===== config.mk =====
export PLATFORM = ihp-sg13g2
export DESIGN_NAME = key_step_ctrl
export DESIGN_NICKNAME = d
export VERILOG_FILES = /design/src/rtl/key_step_ctrl.sv
export SDC_FILE = /design/constraint.sdc
export NUM_CORES = 1
export LEC_CHECK = 0
export BUFFER_PORTS_ARGS = -buffer_cell sg13g2_buf_4
export CAP_MARGIN = 20
export CORE_MARGIN = 25
export CORE_UTILIZATION = 41
export DETAILED_ROUTE_END_ITERATION = 8
export PLACE_DENSITY = 0.58
export SETUP_SLACK_MARGIN = 0.2
export SLEW_MARGIN = 5
export SYNTH_ARGS = -nofsm -noshare
export SYNTH_HDL_FRONTEND = slang
export SYNTH_SLANG_ARGS = --single-unit

===== constraint.sdc =====
create_clock -name CLOCK_50 -period 2.2 [get_ports CLOCK_50]
set_clock_uncertainty 0.1 [all_clocks]
set_input_delay 0.11 -clock CLOCK_50 [delete_from_list [all_inputs] [get_ports CLOCK_50]]
set_output_delay 0.11 -clock CLOCK_50 [all_outputs]
set_load 0.02 [all_outputs]

===== src/rtl/key_step_ctrl.sv =====
// Debounced push-button single-step / free-run clock generator for a processor clock input.
// Produces a clean registered step_clk plus edge count, overrun flag and busy indication.
//
// state   | meaning
// --------+-----------------------------------------------------------
// IDLE    | waiting for a debounced press or run request
// HIGH    | single-step high phase, HI_CYCLES long
// LOW_GAP | enforced low time after a step or after run is stopped
// RUN_HI  | free-run high phase, H cycles (always completes)
// RUN_LO  | free-run low phase, H cycles (aborted when run drops)
module key_step_ctrl #(
  parameter int DB_CYCLES = 1000000,
  parameter int HI_CYCLES = 1000
) (
  input  logic        CLOCK_50,
  input  logic        SYS_rst,
  input  logic        key_n,
  input  logic        run_mode,
  input  logic [1:0]  rate_sel,
  input  logic        ovr_clr,
  output logic        step_clk,
  output logic [15:0] step_cnt,
  output logic        overrun,
  output logic        busy
);

  localparam int DBW = $clog2(DB_CYCLES);
  // Enough timer bits for the slowest free-run phase, HI_CYCLES << 6.
  localparam int TW = $clog2(HI_CYCLES) + 6;
  localparam logic [DBW-1:0] DB_LAST = DBW'(DB_CYCLES - 1);
  localparam logic [TW-1:0]  HI_LOAD = TW'(HI_CYCLES - 1);

  typedef enum logic [2:0] {IDLE, HIGH, LOW_GAP, RUN_HI, RUN_LO} state_t;

  logic [1:0]     key_sync;
  logic [1:0]     run_sync;
  logic           key_s;
  logic           run_s;
  logic           key_db;
  logic [DBW-1:0] dbc;
  logic           press_evt;

  state_t         state;
  state_t         nxt;
  logic [TW-1:0]  tmr;
  logic [TW-1:0]  tmr_nxt;
  logic [TW-1:0]  run_len;
  logic [TW-1:0]  run_load;
  logic           ovr_set;
  logic           cnt_inc;

  assign key_s = key_sync[1];
  assign run_s = run_sync[1];

  always_ff @(posedge CLOCK_50 or negedge SYS_rst) begin
    if (!SYS_rst) begin
      key_sync <= '0;
      run_sync <= '0;
    end else begin
      key_sync <= {key_sync[0], ~key_n};
      run_sync <= {run_sync[0], run_mode};
    end
  end

  // Any bounce returns the key to the accepted level and restarts the count.
  always_ff @(posedge CLOCK_50 or negedge SYS_rst) begin
    if (!SYS_rst) begin
      key_db    <= 1'b0;
      dbc       <= '0;
      press_evt <= 1'b0;
    end else begin
      press_evt <= (key_s != key_db) && (dbc == DB_LAST) && key_s;
      if (key_s == key_db) begin
        dbc <= '0;
      end else if (dbc == DB_LAST) begin
        key_db <= key_s;
        dbc    <= '0;
      end else begin
        dbc <= dbc + DBW'(1);
      end
    end
  end

  assign run_len  = TW'(HI_CYCLES) << {rate_sel, 1'b0};
  assign run_load = run_len - TW'(1);

  always_comb begin
    nxt     = state;
    tmr_nxt = tmr;
    ovr_set = 1'b0;
    case (state)
      IDLE: begin
        if (run_s) begin
          nxt     = RUN_HI;
          tmr_nxt = run_load;
        end else if (press_evt) begin
          nxt     = HIGH;
          tmr_nxt = HI_LOAD;
        end
      end
      HIGH: begin
        ovr_set = press_evt;
        if (tmr == '0) begin
          nxt     = LOW_GAP;
          tmr_nxt = HI_LOAD;
        end else begin
          tmr_nxt = tmr - TW'(1);
        end
      end
      LOW_GAP: begin
        ovr_set = press_evt;
        if (tmr == '0) begin
          nxt = IDLE;
        end else begin
          tmr_nxt = tmr - TW'(1);
        end
      end
      RUN_HI: begin
        if (tmr == '0) begin
          if (run_s) begin
            nxt     = RUN_LO;
            tmr_nxt = run_load;
          end else begin
            nxt     = LOW_GAP;
            tmr_nxt = HI_LOAD;
          end
        end else begin
          tmr_nxt = tmr - TW'(1);
        end
      end
      RUN_LO: begin
        if (!run_s) begin
          nxt = IDLE;
        end else if (tmr == '0) begin
          nxt     = RUN_HI;
          tmr_nxt = run_load;
        end else begin
          tmr_nxt = tmr - TW'(1);
        end
      end
      default: begin
        nxt     = IDLE;
        tmr_nxt = '0;
      end
    endcase
  end

  assign cnt_inc = ((nxt == HIGH) && (state != HIGH)) ||
                   ((nxt == RUN_HI) && (state != RUN_HI));

  // step_clk is decoded from the next state so it is a flop output, glitch-free.
  always_ff @(posedge CLOCK_50 or negedge SYS_rst) begin
    if (!SYS_rst) begin
      state    <= IDLE;
      tmr      <= '0;
      step_clk <= 1'b0;
      step_cnt <= '0;
      overrun  <= 1'b0;
    end else begin
      state    <= nxt;
      tmr      <= tmr_nxt;
      step_clk <= (nxt == HIGH) || (nxt == RUN_HI);
      if (cnt_inc) begin
        step_cnt <= step_cnt + 16'd1;
      end
      if (ovr_set) begin
        overrun <= 1'b1;
      end else if (ovr_clr) begin
        overrun <= 1'b0;
      end
    end
  end

  assign busy = (state != IDLE);

endmodule


# [Word-level counts from Yosys, hierarchy flattened]
# Index checks and enable logic that the tools add are counted.
[word_totals] memories=0 word_cells=67 register_bits=63 latch_bits=0 ram_bits=0 output_inout_bits=19 romBits=0
[op_classes] shifts=1 n_bitwise=2 div=0 n_eq_ne=14 addsub=4 magnitude_cmp=0 n_reduce_logical=13 mul=0 muxes=23
[op_table] cell="$mux W16" count=8
[op_table] cell="$pmux W16 S5" count=1
[op_table] cell="$mux W20" count=2
[op_table] cell="$sub A16 B1 Y16 const B" count=2
[op_table] cell="$mux W3" count=8
[op_table] cell="$add A20 B1 Y20 const B" count=1
[op_table] cell="$eq A20 B20 Y1 const B" count=1
[op_table] cell="$add A16 B1 Y16 const B" count=1
[op_table] cell="$logic_not A16 Y1" count=1
[op_table] cell="$shl A10 B3 Y16 const A" count=1
[op_table] cell="$pmux W3 S5" count=1
[op_table] cell="$eq A3 B2 Y1 const B" count=3
[op_table] cell="$eq A3 B1 Y1 const B" count=2
[op_table] cell="$logic_and A1 B1 Y1" count=4
[op_table] cell="$ne A2 B2 Y1 const B" count=2
[op_table] cell="$eq A3 B3 Y1 const B" count=1
[op_table] cell="$logic_not A3 Y1" count=1
[op_table] cell="$mux W1" count=3
[op_table] cell="$ne A3 B1 Y1 const B" count=1
[op_table] cell="$ne A3 B2 Y1 const B" count=1
[op_table] cell="$ne A3 B3 Y1 const B" count=1
[op_table] cell="$reduce_and A3 Y1" count=1
[op_table] cell="$reduce_bool A3 Y1" count=1
[op_table] cell="$logic_or A1 B1 Y1" count=2
[op_table] cell="other kinds (6)" count=7

# [Longest topological paths before layout]
# Gate-level depths: netlist of the first run.
[logic_depth] ltp_word=7 ltp_mapped=8 depth_no_buf=6

# [Least setup slack after synthesis of the first run]
# No wires, ideal clock.
[synth_timing] path_kind="flip-flop to flip-flop" start="register tmr[1]" end="register step_cnt[13]" stages_incl_launch_ff=9 path_slack_ns=0.584 t_arrival_ns=1.388 path_buffers=2 t_required_ns=1.972 path_cell_list="dfrbpq_1 -> or4_2 -> or4_1 -> buf_4 -> nor4_2 -> o21ai_1 -> buf_4 -> nor4_2 -> xnor2_1"
[synth_via] elab_chain_len=7 elab_cells_between_ends=12 cone_classes="eq/ne (2); mux (6); reduce/logical (4)"
[synth_rtl] item="start, declared" line_no="45" text="logic [TW-1:0] tmr;"
[synth_rtl] item="start signal, assigned" line_no="161" text="tmr <= tmr_nxt;"
[synth_rtl] item="$logic_not A16 Y1 *"
[synth_rtl] item="$mux W3" line_no="134" text="end else if (tmr == '0) begin"
[synth_rtl] item="$mux W3" line_no="132" text="if (!run_s) begin"
[synth_rtl] item="$pmux W3 S5 *" line_no="91" text="case (state)"
[synth_rtl] item="$eq A3 B1 Y1 / $eq A3 B2 Y1 (equally long branches)" line_no="148, 149"
[synth_rtl] item="$logic_and A1 B1 Y1 (on tied branches)" line_no="148, 149"
[synth_rtl] item="$logic_or A1 B1 Y1 *" line_no="148" text="assign cnt_inc = ((nxt == HIGH) && (state != HIGH)) ||"
[synth_rtl] item="end signal, assigned" line_no="164" text="step_cnt <= step_cnt + 16'd1;"
[synth_rtl] item="end, declared" line_no="22" text="output logic [15:0] step_cnt,"
# Every way passes the cells marked *; elsewhere a longest branch is shown, timed or not.
# A chain may end at the register's enable or synchronous reset.

# [Worst setup path in the final report of the first run]
[layout_timing] start="register tmr[1]" end="register tmr[15]"
[layout_via] elab_chain_len=4 elab_cells_between_ends=10 cone_classes="add/sub (1); eq/ne (1); mux (6); reduce/logical (2)"
[layout_rtl] item="$sub A16 B1 Y16 / $logic_not A16 Y1 (equally long branches)"
[layout_rtl] item="$mux W16" line_no="134"
[layout_rtl] item="$mux W16" line_no="132"
[layout_rtl] item="$pmux W16 S5" line_no="91"
# Parallel ways exist; a longest one is shown, timed or not. The select of a mux whose other input is x is not followed.

==> run summary, run 1 <==
Die height -> 171 microns
Top cell type's share of synthesized area -> 50.2%
Critical path class -> reg -> reg
# Max-Cap Violations -> 0
GR Overflow Total -> 0
Post-Synthesis Cell Area -> 6050 sq um
Worst hold slack -> 93.1 ps
Drt first-iter violations -> 168
TritonCTS clock tree -> built
Vias in the first global route -> 2757
Post-DR wirelength/cell -> 23.1 microns
Ant diodes -> 0
Min cycle time layout -> 1930 ps
Max VDD drop -> 6.64 mV
Initial antenna violation count -> 0
Final Hold Violating Endpoints -> 0
# DRC -> 0
H-tree depth -> 4
Syn nets -> 381
Total Wirelength -> 10.1 mm
Worst hold path type -> reg -> reg
Tcrit/Tclk final -> 87.7%
Failing checks -> max-fanout violations
Die W -> 171 microns
DP HPWL -> 7.61 mm
I/O Buffers -> 25
Most area-consuming cells after synthesis -> dfrbpq_1 (50%), nor2_1 (6.0%), xnor2_1 (5.8%)
Net count, final -> 445
Synth Register Bits -> 62
Area Overhead vs Synth -> 15.8%
Cells after synthesis -> 374
Area leader, netlist -> dfrbpq_1
Syn_area_per_cell -> 16.2 sq um
CP required -> 2310 ps
Die area -> 29400 sq um
Max Clk Rate -> 518 MHz
Post-DRT Antenna Nets -> 0
Row cnt -> 31
Register area share after synthesis -> 50.2%
CP arrival -> 2040 ps
Worst-path clk slew -> 30 ps
Setup Total Neg Slack -> 0 ps
Via count -> 2708
Share of cells above drive strength 1 -> 12.1%
CP Max Fanout -> 7
Critical Path Start Type -> flop
Core area -> 14200 sq um
YS warnings -> 1
Post-layout util -> 49.4%
RSZ-0062 raised after global routing -> true
Max-fanout violation count -> 1
Placed cell areas -> 6450 sq um
Clock Path Buffers -> 2
Initial Util -> 42.7%
Tap cells -> 0
Via density -> 6.18
Power density over the cells -> 465 nW/um^2
Root buf cell -> buf_4
Pins Over Slew Limit -> 0
Final Cell Area -> 7000 sq um
TritonCTS Buffers -> 17
Critical Path End Type -> flop
Status -> complete, but fails checks
Top-Level Pins -> 26
Unique masters post-synth -> 31
Clock Latency Late Sink -> 330 ps
First-pass GRT wire length -> 16.6 mm
Gr usage total -> 4.96%
Rel. slew slack -> 84.9%
DR pass1 iterations -> 4
Leak Pwr -> 485 nW
RD Place Congestion -> 0.517
Largest net degree at the start of global routing -> 17
Final setup violation count -> 0
Worst Max-Slew Pin Slew -> 379 ps
Clk sink count -> 62
[cell families (layout without fill, tap and decap cells)]
| group | Yosys count | after routing | synth area share [%] |
|---|---|---|---|
| buf+inv | 38 | 102 | 4.35 |
| flops | 62 | 62 | 50.2 |
| simple gates | 172 | 172 | 25.6 |
| xor+xnor | 37 | 37 | 8.88 |
| mux | 2 | 2 | 0.600 |
| compound gates | 63 | 63 | 10.3 |
[where the power goes]
group / switching [mW] / internal [mW] / total (mW)
clock: 0.320 / 0.549 / 0.870
combinational: 0.306 / 0.229 / 0.535
sequential: 0.104 / 1.74 / 1.85
total: 0.731 / 2.52 / 3.25
[cells in the mapped netlist]
cell and count:
buf_1 6, nor3_1 20, xnor2_1 24, nor2b_1 5
dfrbpq_1 62, buf_2 5, nand3b_1 3, a221oi_1 4
xor2_1 13, and3_1 1, mux2_1 2, o21ai_1 32
or4_1 2, nand4_1 5, a21oi_1 15, a22oi_1 6
or4_2 2, nand3_1 14, nor4_1 11, nand2b_1 9
a21o_1 6, inv_1 24, nor4_2 4, nor2_1 50
or3_1 1, or2_1 6, nor3_2 1, nand2_1 30
buf_4 3, and2_1 7, or2_2 1
[per-layer routing]
layer	track usage, %	wire (microns)	part of all wire [%]	up-vias
Metal5	0	0	0	-
Metal4	0.0621	255	2.5	0
Metal3	8.05	4630	46	40
Metal2	12.2	5230	52	1213
Metal1	-	-	-	1455
[final timing paths]
| path | slack, ps | start | end | cells past startpoint |
|---|---|---|---|---|
| worst max-delay path | 270 | tmr[1] | tmr[15] | 8 |
| min in group asynchronous | 260 | SYS_rst | dbc[11] | 2 |
| worst min-delay path | 90 | run_sync[0] | run_sync[1] | 0 |
| worst min register to register | 90 | run_sync[0] | run_sync[1] | 0 |
| worst max register to register | 270 | tmr[1] | tmr[15] | 8 |
| max in group asynchronous | 1130 | SYS_rst | tmr[12] | 5 |
[through the flow]
| step | std cells | setup slack, ps | power (mW) |
|---|---|---|---|
| after floorplan | 374 | 584 | 2.22 |
| after global placement | 408 | 339 | 2.38 |
| after detailed placement | 408 | 296 | 2.38 |
| after CTS | 434 | 253 | 3.27 |
| after global routing | 438 | 150 | 3.40 |
| final | 438 | 271 | 3.25 |
[cell usage in the layout (no fill, tap or decap)]
master / instances
dfrbpq_1: 62
nor2_1: 50
o21ai_1: 32
nand2_1: 30
buf_4: 27
inv_1: 26
xnor2_1: 24
buf_1: 24
nor3_1: 20
buf_8: 16
a21oi_1: 15
nand3_1: 14
xor2_1: 13
nor4_1: 11
nand2b_1: 9
and2_1: 7
dlygate4sd3_1: 7
or2_1: 6
a22oi_1: 6
a21o_1: 6
nor2b_1: 5
nand4_1: 5
nor4_2: 4
a221oi_1: 4
nand3b_1: 3
or4_2: 2
or4_1: 2
mux2_1: 2
buf_2: 2
or2_2: 1
and3_1: 1
nor3_2: 1
or3_1: 1
[worst max-delay path, stage by stage, from the launching register on]
cell and delay [ps]:
dfrbpq_1 220, or4_2 300, nor4_2 200, buf_1 150
a21o_1 210, a21oi_1 120, nand3_1 80, dlygate4sd3_1 380
nand2_1 50
[what timing repair did]
item | CTS | global route
setup endpoints to repair | 0 | 2
hold endpoints to repair | 12 | 0
setup buffers | 0 | 4
hold buffers | 7 | 0
resized for setup | 0 | 0
[flip-flops by register name, indices dropped and copies added, names as in the netlist]
| name | flops |
|---|---|
| dbc | 20 |
| step_cnt | 16 |
| tmr | 16 |
| state | 3 |
| key_sync | 2 |
| run_sync | 2 |
| key_db | 1 |
| overrun | 1 |
| press_evt | 1 |
[area by class of cell]
cell class,instances,area (sq um)
Clock buffer,17,392
Inverter,24,131
Timing Repair Buffer,59,684
Clock inverter,2,10.9
Sequential cell,62,3040
Multi-Input combinational cell,274,2750
Fill cell,829,7170
(Power assumes the default switching activity.)
==> run 2: changes to the inputs <==
==> constraint.sdc (replaced) <==
create_clock -name CLOCK_50 -period 2.2 [get_ports CLOCK_50]
set_clock_uncertainty 0.1 [all_clocks]
set_input_delay 0.55 -clock CLOCK_50 [delete_from_list [all_inputs] [get_ports CLOCK_50]]
set_output_delay 0.55 -clock CLOCK_50 [all_outputs]
set_load 0.02 [all_outputs]
==> run 2 against run 1 <==
  * The flow still finishes with violations (max-fanout violations)
  * Power is 0.77% lower
  * Count of clock-buffer cells in the layout unchanged
  * Critical path depth shrank 5
  * Non-clock buffer count decreased by 5
  * Largest power group unchanged
  * Combinational power shrank 2%
  * Worst setup slack improved by 81 ps
  * Sequential share of layout area up 0.65 points
  * Global-route usage increased by 0.092 points
  * Final area fell by 1.5%
  * Critical endpoint is now busy
  * Die area did not move
  * Via count is 1.6% higher
==> run summary, run 2 (synthesis results as in run 1) <==
Tap cells -> 0 (unchanged)
Min cycle time layout -> 1850 ps (-80.8 ps)
Critical path's slowest cell -> nor3_1
Combinational Power Share -> 16.2% (-0.3 points)
Final setup violation count -> 0 (unchanged)
Clock Latency Late Sink -> 320 ps (about the same)
TritonCTS clock tree -> built
Rel. slew slack -> 83.3% (-1.5 points)
Metal2 wire length -> 5.26 mm (+0.59%)
Switch share -> 22.1% (-0.41 points)
Status -> complete, but fails checks
Max VDD drop -> 9.72 mV (+46%)
Largest net degree at the start of global routing -> 17 (unchanged)
Worst path cell trace -> nor3_1, inv_1, buf_4
Multi-input gate area -> 2750 sq um (unchanged)
Total Wirelength -> 10.1 mm (unchanged)
Power density over the cells -> 468 nW/um^2 (+0.72%)
Leak Pwr -> 488 nW (+0.58%)
Clock power frac -> 26.5% (-0.2 points)
Pins Over Slew Limit -> 0 (unchanged)
DP HPWL -> 7.74 mm (+1.6%)
Most frequent cells in the layout -> dfrbpq_1 (62), nor2_1 (50), o21ai_1 (32), nand2_1 (30), buf_1 (28)
CP arrival -> 1200 ps (-840 ps)
Clock Path Buffers -> 2 (unchanged)
Max Clk Rate -> 541 MHz (+4.4%)
H-tree depth -> 4 (unchanged)
Die height -> 171 microns (unchanged)
TritonCTS Buffers -> 17 (unchanged)
Row cnt -> 31 (unchanged)
Clk sink count -> 62 (unchanged)
Final Hold Violating Endpoints -> 0 (unchanged)
Top-Level Pins -> 26 (unchanged)
Setup Total Neg Slack -> 0 ps (unchanged)
Critical Path Start Type -> flop
Top flop regs -> dbc: 20 flops, step_cnt: 16 flops, tmr: 16 flops
Max-fanout violation count -> 1 (unchanged)
RSZ-0062 raised after global routing -> false
DR pass1 iterations -> 4 (unchanged)
CP required -> 1550 ps (-760 ps)
Net count, final -> 440 (-1.1%)
Max reg flops -> 20 (unchanged)
I/O Buffers -> 25 (unchanged)
Die area -> 29400 sq um (unchanged)
CTS Hold Bufs -> 0 (-7)
Worst Max-Slew Pin Slew -> 418 ps (+38.7 ps)
Vias in the first global route -> 2799 (+1.5%)
Max incr delay on CP -> 280 ps (-100 ps)
Gr usage total -> 5.06% (+0.092 points)
Via count -> 2752 (+1.6%)
Worst hold path type -> reg -> reg
Sequential power share -> 57.3% (+0.5 points)
Critical path class -> reg -> out
CP Max Fanout -> 7 (unchanged)
WP buf/inv -> 2 (unchanged)
Post-DR wirelength/cell -> 23.4 microns (+1.2%)
Drt first-iter violations -> 181 (+7.7%)
Post-layout util -> 48.7% (-0.73 points)
Critical Path End Type -> output port
Fill count -> 836 (+0.84%)
Root buf cell -> buf_4
Metal4 Routed Length -> 319 microns (+25%)
Core area -> 14200 sq um (unchanged)
Tcrit/Tclk final -> 84.0% (-3.7 points)
GR Overflow Total -> 0 (unchanged)
RD Place Congestion -> 0.515 (-0.45%)
Failing checks -> max-fanout violations
Area Overhead vs Synth -> 14.1%
Initial Util -> 42.7% (unchanged)
Commonest non-fill, non-tap cell in the layout -> dfrbpq_1
Initial antenna violation count -> 0 (unchanged)
Post-DRT Antenna Nets -> 0 (unchanged)
Via density -> 6.36 (+2.8%)
Power Total -> 3.23 mW (-0.77%)
First-pass GRT wire length -> 17.0 mm (+2.1%)
# DRC -> 0 (unchanged)
Metal3 routed WL -> 4.54 mm (-2.1%)
Register with the most flip-flops -> dbc
P_int -> 2.51 mW (-0.25%)
Worst hold slack -> 97.7 ps (+4.68 ps)
Share of cells above drive strength 1 -> 11.8% (-0.32 points)
Ant diodes -> 0 (unchanged)
Psw -> 0.712 mW (-2.6%)
Worst-path clk slew -> 30 ps (about the same)
Die W -> 171 microns (unchanged)
Register area -> 3040 sq um (unchanged)
Top Family by Delay on Critical Path -> buffers and inverters
# Max-Cap Violations -> 0 (unchanged)
run 2: metrics by stage:
step                      setup WS [ps]  area, sq um  instances
after floorplan                     584         6050        374
after global placement              328         6470        411
after detailed placement            284         6470        411
after CTS                           270         6870        430
after global routing                219         6900        433
final                               351         6900        433
run 2: timing repair:
item | 4_1_cts | 5_1_grt
gates resized for setup | 0 | 0
setup buffers | 0 | 3
setup endpoints to repair | 0 | 2
endpoints found under the hold margin | 0 | 0
run 2: final timing paths:
check | cells past startpoint | startpoint | slack (ps) | to
worst max-delay path | 3 | state[1] | 350 | busy
worst min-delay path | 0 | key_sync[0] | 100 | key_sync[1]
worst max register to register | 7 | tmr[1] | 370 | step_cnt[15]
worst min register to register | 0 | key_sync[0] | 100 | key_sync[1]
max in group asynchronous | 3 | SYS_rst | 1160 | tmr[1]
min in group asynchronous | 1 | SYS_rst | 330 | step_cnt[6]
run 2: final cells by class:
type	instances	share of cell area (%)
inverter	24	1.89
clock buffer	17	5.68
sequential	62	44.0
clock inverter	2	0.158
timing repair buffer	54	8.42
multi-input combinational	274	39.8
run 2: power by group through the flow:
stage | sequential (mW) | clock [mW] | combinational [mW]
6_report | 1.85 | 0.856 | 0.523
5_1_grt | 1.86 | 0.933 | 0.588
4_1_cts | 1.85 | 0.878 | 0.523
3_5_place_dp | 1.86 | 0 | 0.519
3_3_place_gp | 1.86 | 0 | 0.520
2_1_floorplan | 1.85 | 0 | 0.375
run 2: per-layer routing:
metal	track usage, %	share of wire (%)	up-vias
Metal1	-	-	1438
Metal2	12.6	52	1238
Metal3	8.02	45	76
Metal4	0.0932	3.2	0
Metal5	0	0	-
==> run 3: changes to the inputs <==
==> constraint.sdc (replaced) <==
create_clock -name CLOCK_50 -period 1.8 [get_ports CLOCK_50]
set_clock_uncertainty 0.1 [all_clocks]
set_input_delay 0.45 -clock CLOCK_50 [delete_from_list [all_inputs] [get_ports CLOCK_50]]
set_output_delay 0.45 -clock CLOCK_50 [all_outputs]
set_load 0.02 [all_outputs]
==> run 3 against run 2 <==
  * The flow still finishes with violations (max-fanout violations)
  * Critical path type is now reg -> reg
  * First-iteration DRC count down 7.2%
  * Cell count is 9.9% higher
  * Routed wire length is 9.0% higher
  * Flip-flop and latch count is the same
  * Via count grew 4.6%
  * Non-clock buffer count increased by 30
==> run summary, run 3 (synthesis results as in run 1) <==
Setup slack, reg-to-reg -> 180 ps (-190 ps)
Clock Path Buffers -> 2 (unchanged)
Initial Util -> 42.7% (unchanged)
Metal4 Routed Length -> 290 microns (-9.1%)
Max VDD drop -> 14.4 mV (+48%)
Worst-path clk slew -> 30 ps (about the same)
Tcrit/Tclk final -> 90.1%
DR pass1 iterations -> 4 (unchanged)
Critical path class -> reg -> reg
Worst hold slack -> 92.7 ps (-5.03 ps)
Ant diodes -> 0 (unchanged)
Net count, final -> 470 (+6.8%)
Share of cells above drive strength 1 -> 18.9% (+7.1 points)
Final setup violation count -> 0 (unchanged)
Setup Total Neg Slack -> 0 ps (unchanged)
# Max-Cap Violations -> 0 (unchanged)
Worst path cell trace -> or4_2, or4_1, buf_8, nor4_2, buf_2, a221oi_1, a21oi_1, a21o_1
Root buf cell -> buf_4
Post-DRT Antenna Nets -> 0 (unchanged)
Core area -> 14200 sq um (unchanged)
Drt first-iter violations -> 168 (-7.2%)
GR Overflow Total -> 0 (unchanged)
Max Clk Rate -> 616 MHz
Cell count of the worst hold path -> 0 (unchanged)
Die area -> 29400 sq um (unchanged)
Final Hold Violating Endpoints -> 0 (unchanged)
# DRC -> 0 (unchanged)
TritonCTS Buffers -> 17 (unchanged)
Via count -> 2879 (+4.6%)
CP Max Fanout -> 3 (-4)
Largest net degree at the start of global routing -> 17 (unchanged)
Max-fanout violation count -> 1 (unchanged)
DP HPWL -> 8.03 mm (+3.8%)
Worst r2r src -> tmr[3]
Critical Path End Type -> flop
Die W -> 171 microns (unchanged)
Most frequent cells in the layout -> dfrbpq_1 (57), buf_1 (56), nor2_1 (48), o21ai_1 (32)
RD Place Congestion -> 0.498 (-3.2%)
Critical Path Start Type -> flop
Total Wirelength -> 11.0 mm (+9.0%)
Register with the most flip-flops -> dbc
Tap cells -> 0 (unchanged)
Worst Hold End -> key_sync[1]
Power density over the cells -> 565 nW/um^2 (+21%)
Metal2 wire length -> 6.01 mm (+14%)
Worst Max-Slew Pin Slew -> 564 ps (+146 ps)
CP arrival -> 1730 ps (+530 ps)
H-tree depth -> 4 (unchanged)
Failing checks -> max-fanout violations
Initial antenna violation count -> 0 (unchanged)
CP required -> 1910 ps (+360 ps)
Row cnt -> 31 (unchanged)
Vias in the first global route -> 2858 (+2.1%)
R2r worst-path depth -> 8 (+1)
TritonCTS clock tree -> built
Max incr delay on CP -> 270 ps (about the same)
Top-Level Pins -> 26 (unchanged)
Max reg flops -> 20 (unchanged)
Metal3 routed WL -> 4.73 mm (+4.1%)
Pins Over Slew Limit -> 0 (unchanged)
Min cycle time layout -> 1620 ps
Commonest non-fill, non-tap cell in the layout -> dfrbpq_1
Rel. slew slack -> 77.5% (-5.8 points)
Die height -> 171 microns (unchanged)
Area Overhead vs Synth -> 22.4%
HP Start -> key_sync[0]
Post-DR wirelength/cell -> 23.2 microns (-0.83%)
RSZ-0062 raised after global routing -> true
Leak Pwr -> 457 nW (-6.4%)
Via density -> 6.05 (-4.8%)
Clock Latency Late Sink -> 330 ps (about the same)
Status -> complete, but fails checks
Worst r2r dst -> tmr[6]
Top flop regs -> dbc: 20 flops, step_cnt: 16 flops, tmr: 16 flops
Gr usage total -> 5.23% (+0.17 points)
Clk sink count -> 62 (unchanged)
Worst hold path type -> reg -> reg
CTS Hold Bufs -> 0 (unchanged)
First-pass GRT wire length -> 17.4 mm (+2.6%)
Critical path's slowest cell -> or4_2
I/O Buffers -> 25 (unchanged)
==> run 3: changes by cell type in the layout (fill, tap and decap cells not counted), moves of 4 or more <==
cell	previous run	this run
nor4_1	11	7
dfrbpq_1	62	57
nor4_2	4	8
nor3_1	20	13
buf_1	28	56
nor3_2	1	8
buf_2	0	12
dfrbpq_2	0	5
==> run 3: worst max-delay path by stage <==
stage	end	slack, ps	start
2_1_floorplan	step_cnt[13]	210	tmr[0]
3_3_place_gp	step_cnt[10]	100	tmr[0]
3_5_place_dp	step_cnt[1]	60	tmr[0]
4_1_cts	busy	150	state[0]
5_1_grt	tmr[10]	50	tmr[1]
6_report	tmr[6]	180	tmr[3]
==> run 3: routing by layer <==
metal	track usage, %	part of all wire, %	vias up
Metal1	-	-	1518
Metal2	13.4	55	1301
Metal3	8.09	43	60
Metal4	0	2.6	0
Metal5	0	0	-
==> run 3: repair_timing <==
item	CTS	global route
pin swaps	5	29
endpoints found under the setup margin	24	35
resized for setup	12	26
setup buffers	9	12
hold endpoints to repair	0	0
==> run 3: critical path, delay by kind of cell (launching register included) <==
family          cells  cell delay (ps)
compound gates      3              290
simple gates        3              680
flops               1              190
buf+inv             2              240
==> run 3: final cells by class <==
type	instances	area [sq um]
Clock buffer	30	486
Clock inverter	2	10.9
Fill cell	838	6770
Multi-Input combinational cell	274	2870
Sequential cell	62	3050
Inverter	24	136
Timing Repair Buffer	84	851
==> run 3: power by group <==
group	internal (mW)	switching, mW	total, mW
clock network	0.752	0.417	1.17
registers	2.14	0.118	2.26
logic	0.329	0.422	0.751
==> run 3: stage by stage <==
stage	instances	utilization [%]	worst slack, ps	total power [mW]	cell area (sq um)
floorplan	374	-	215	2.72	6050
global placement	423	46.3	101	2.94	6560
detailed placement	423	46.3	63.0	2.95	6560
CTS	464	50.7	154	4.14	7180
global route	476	52.2	47.8	4.37	7400
finish	476	52.2	178	4.18	7400
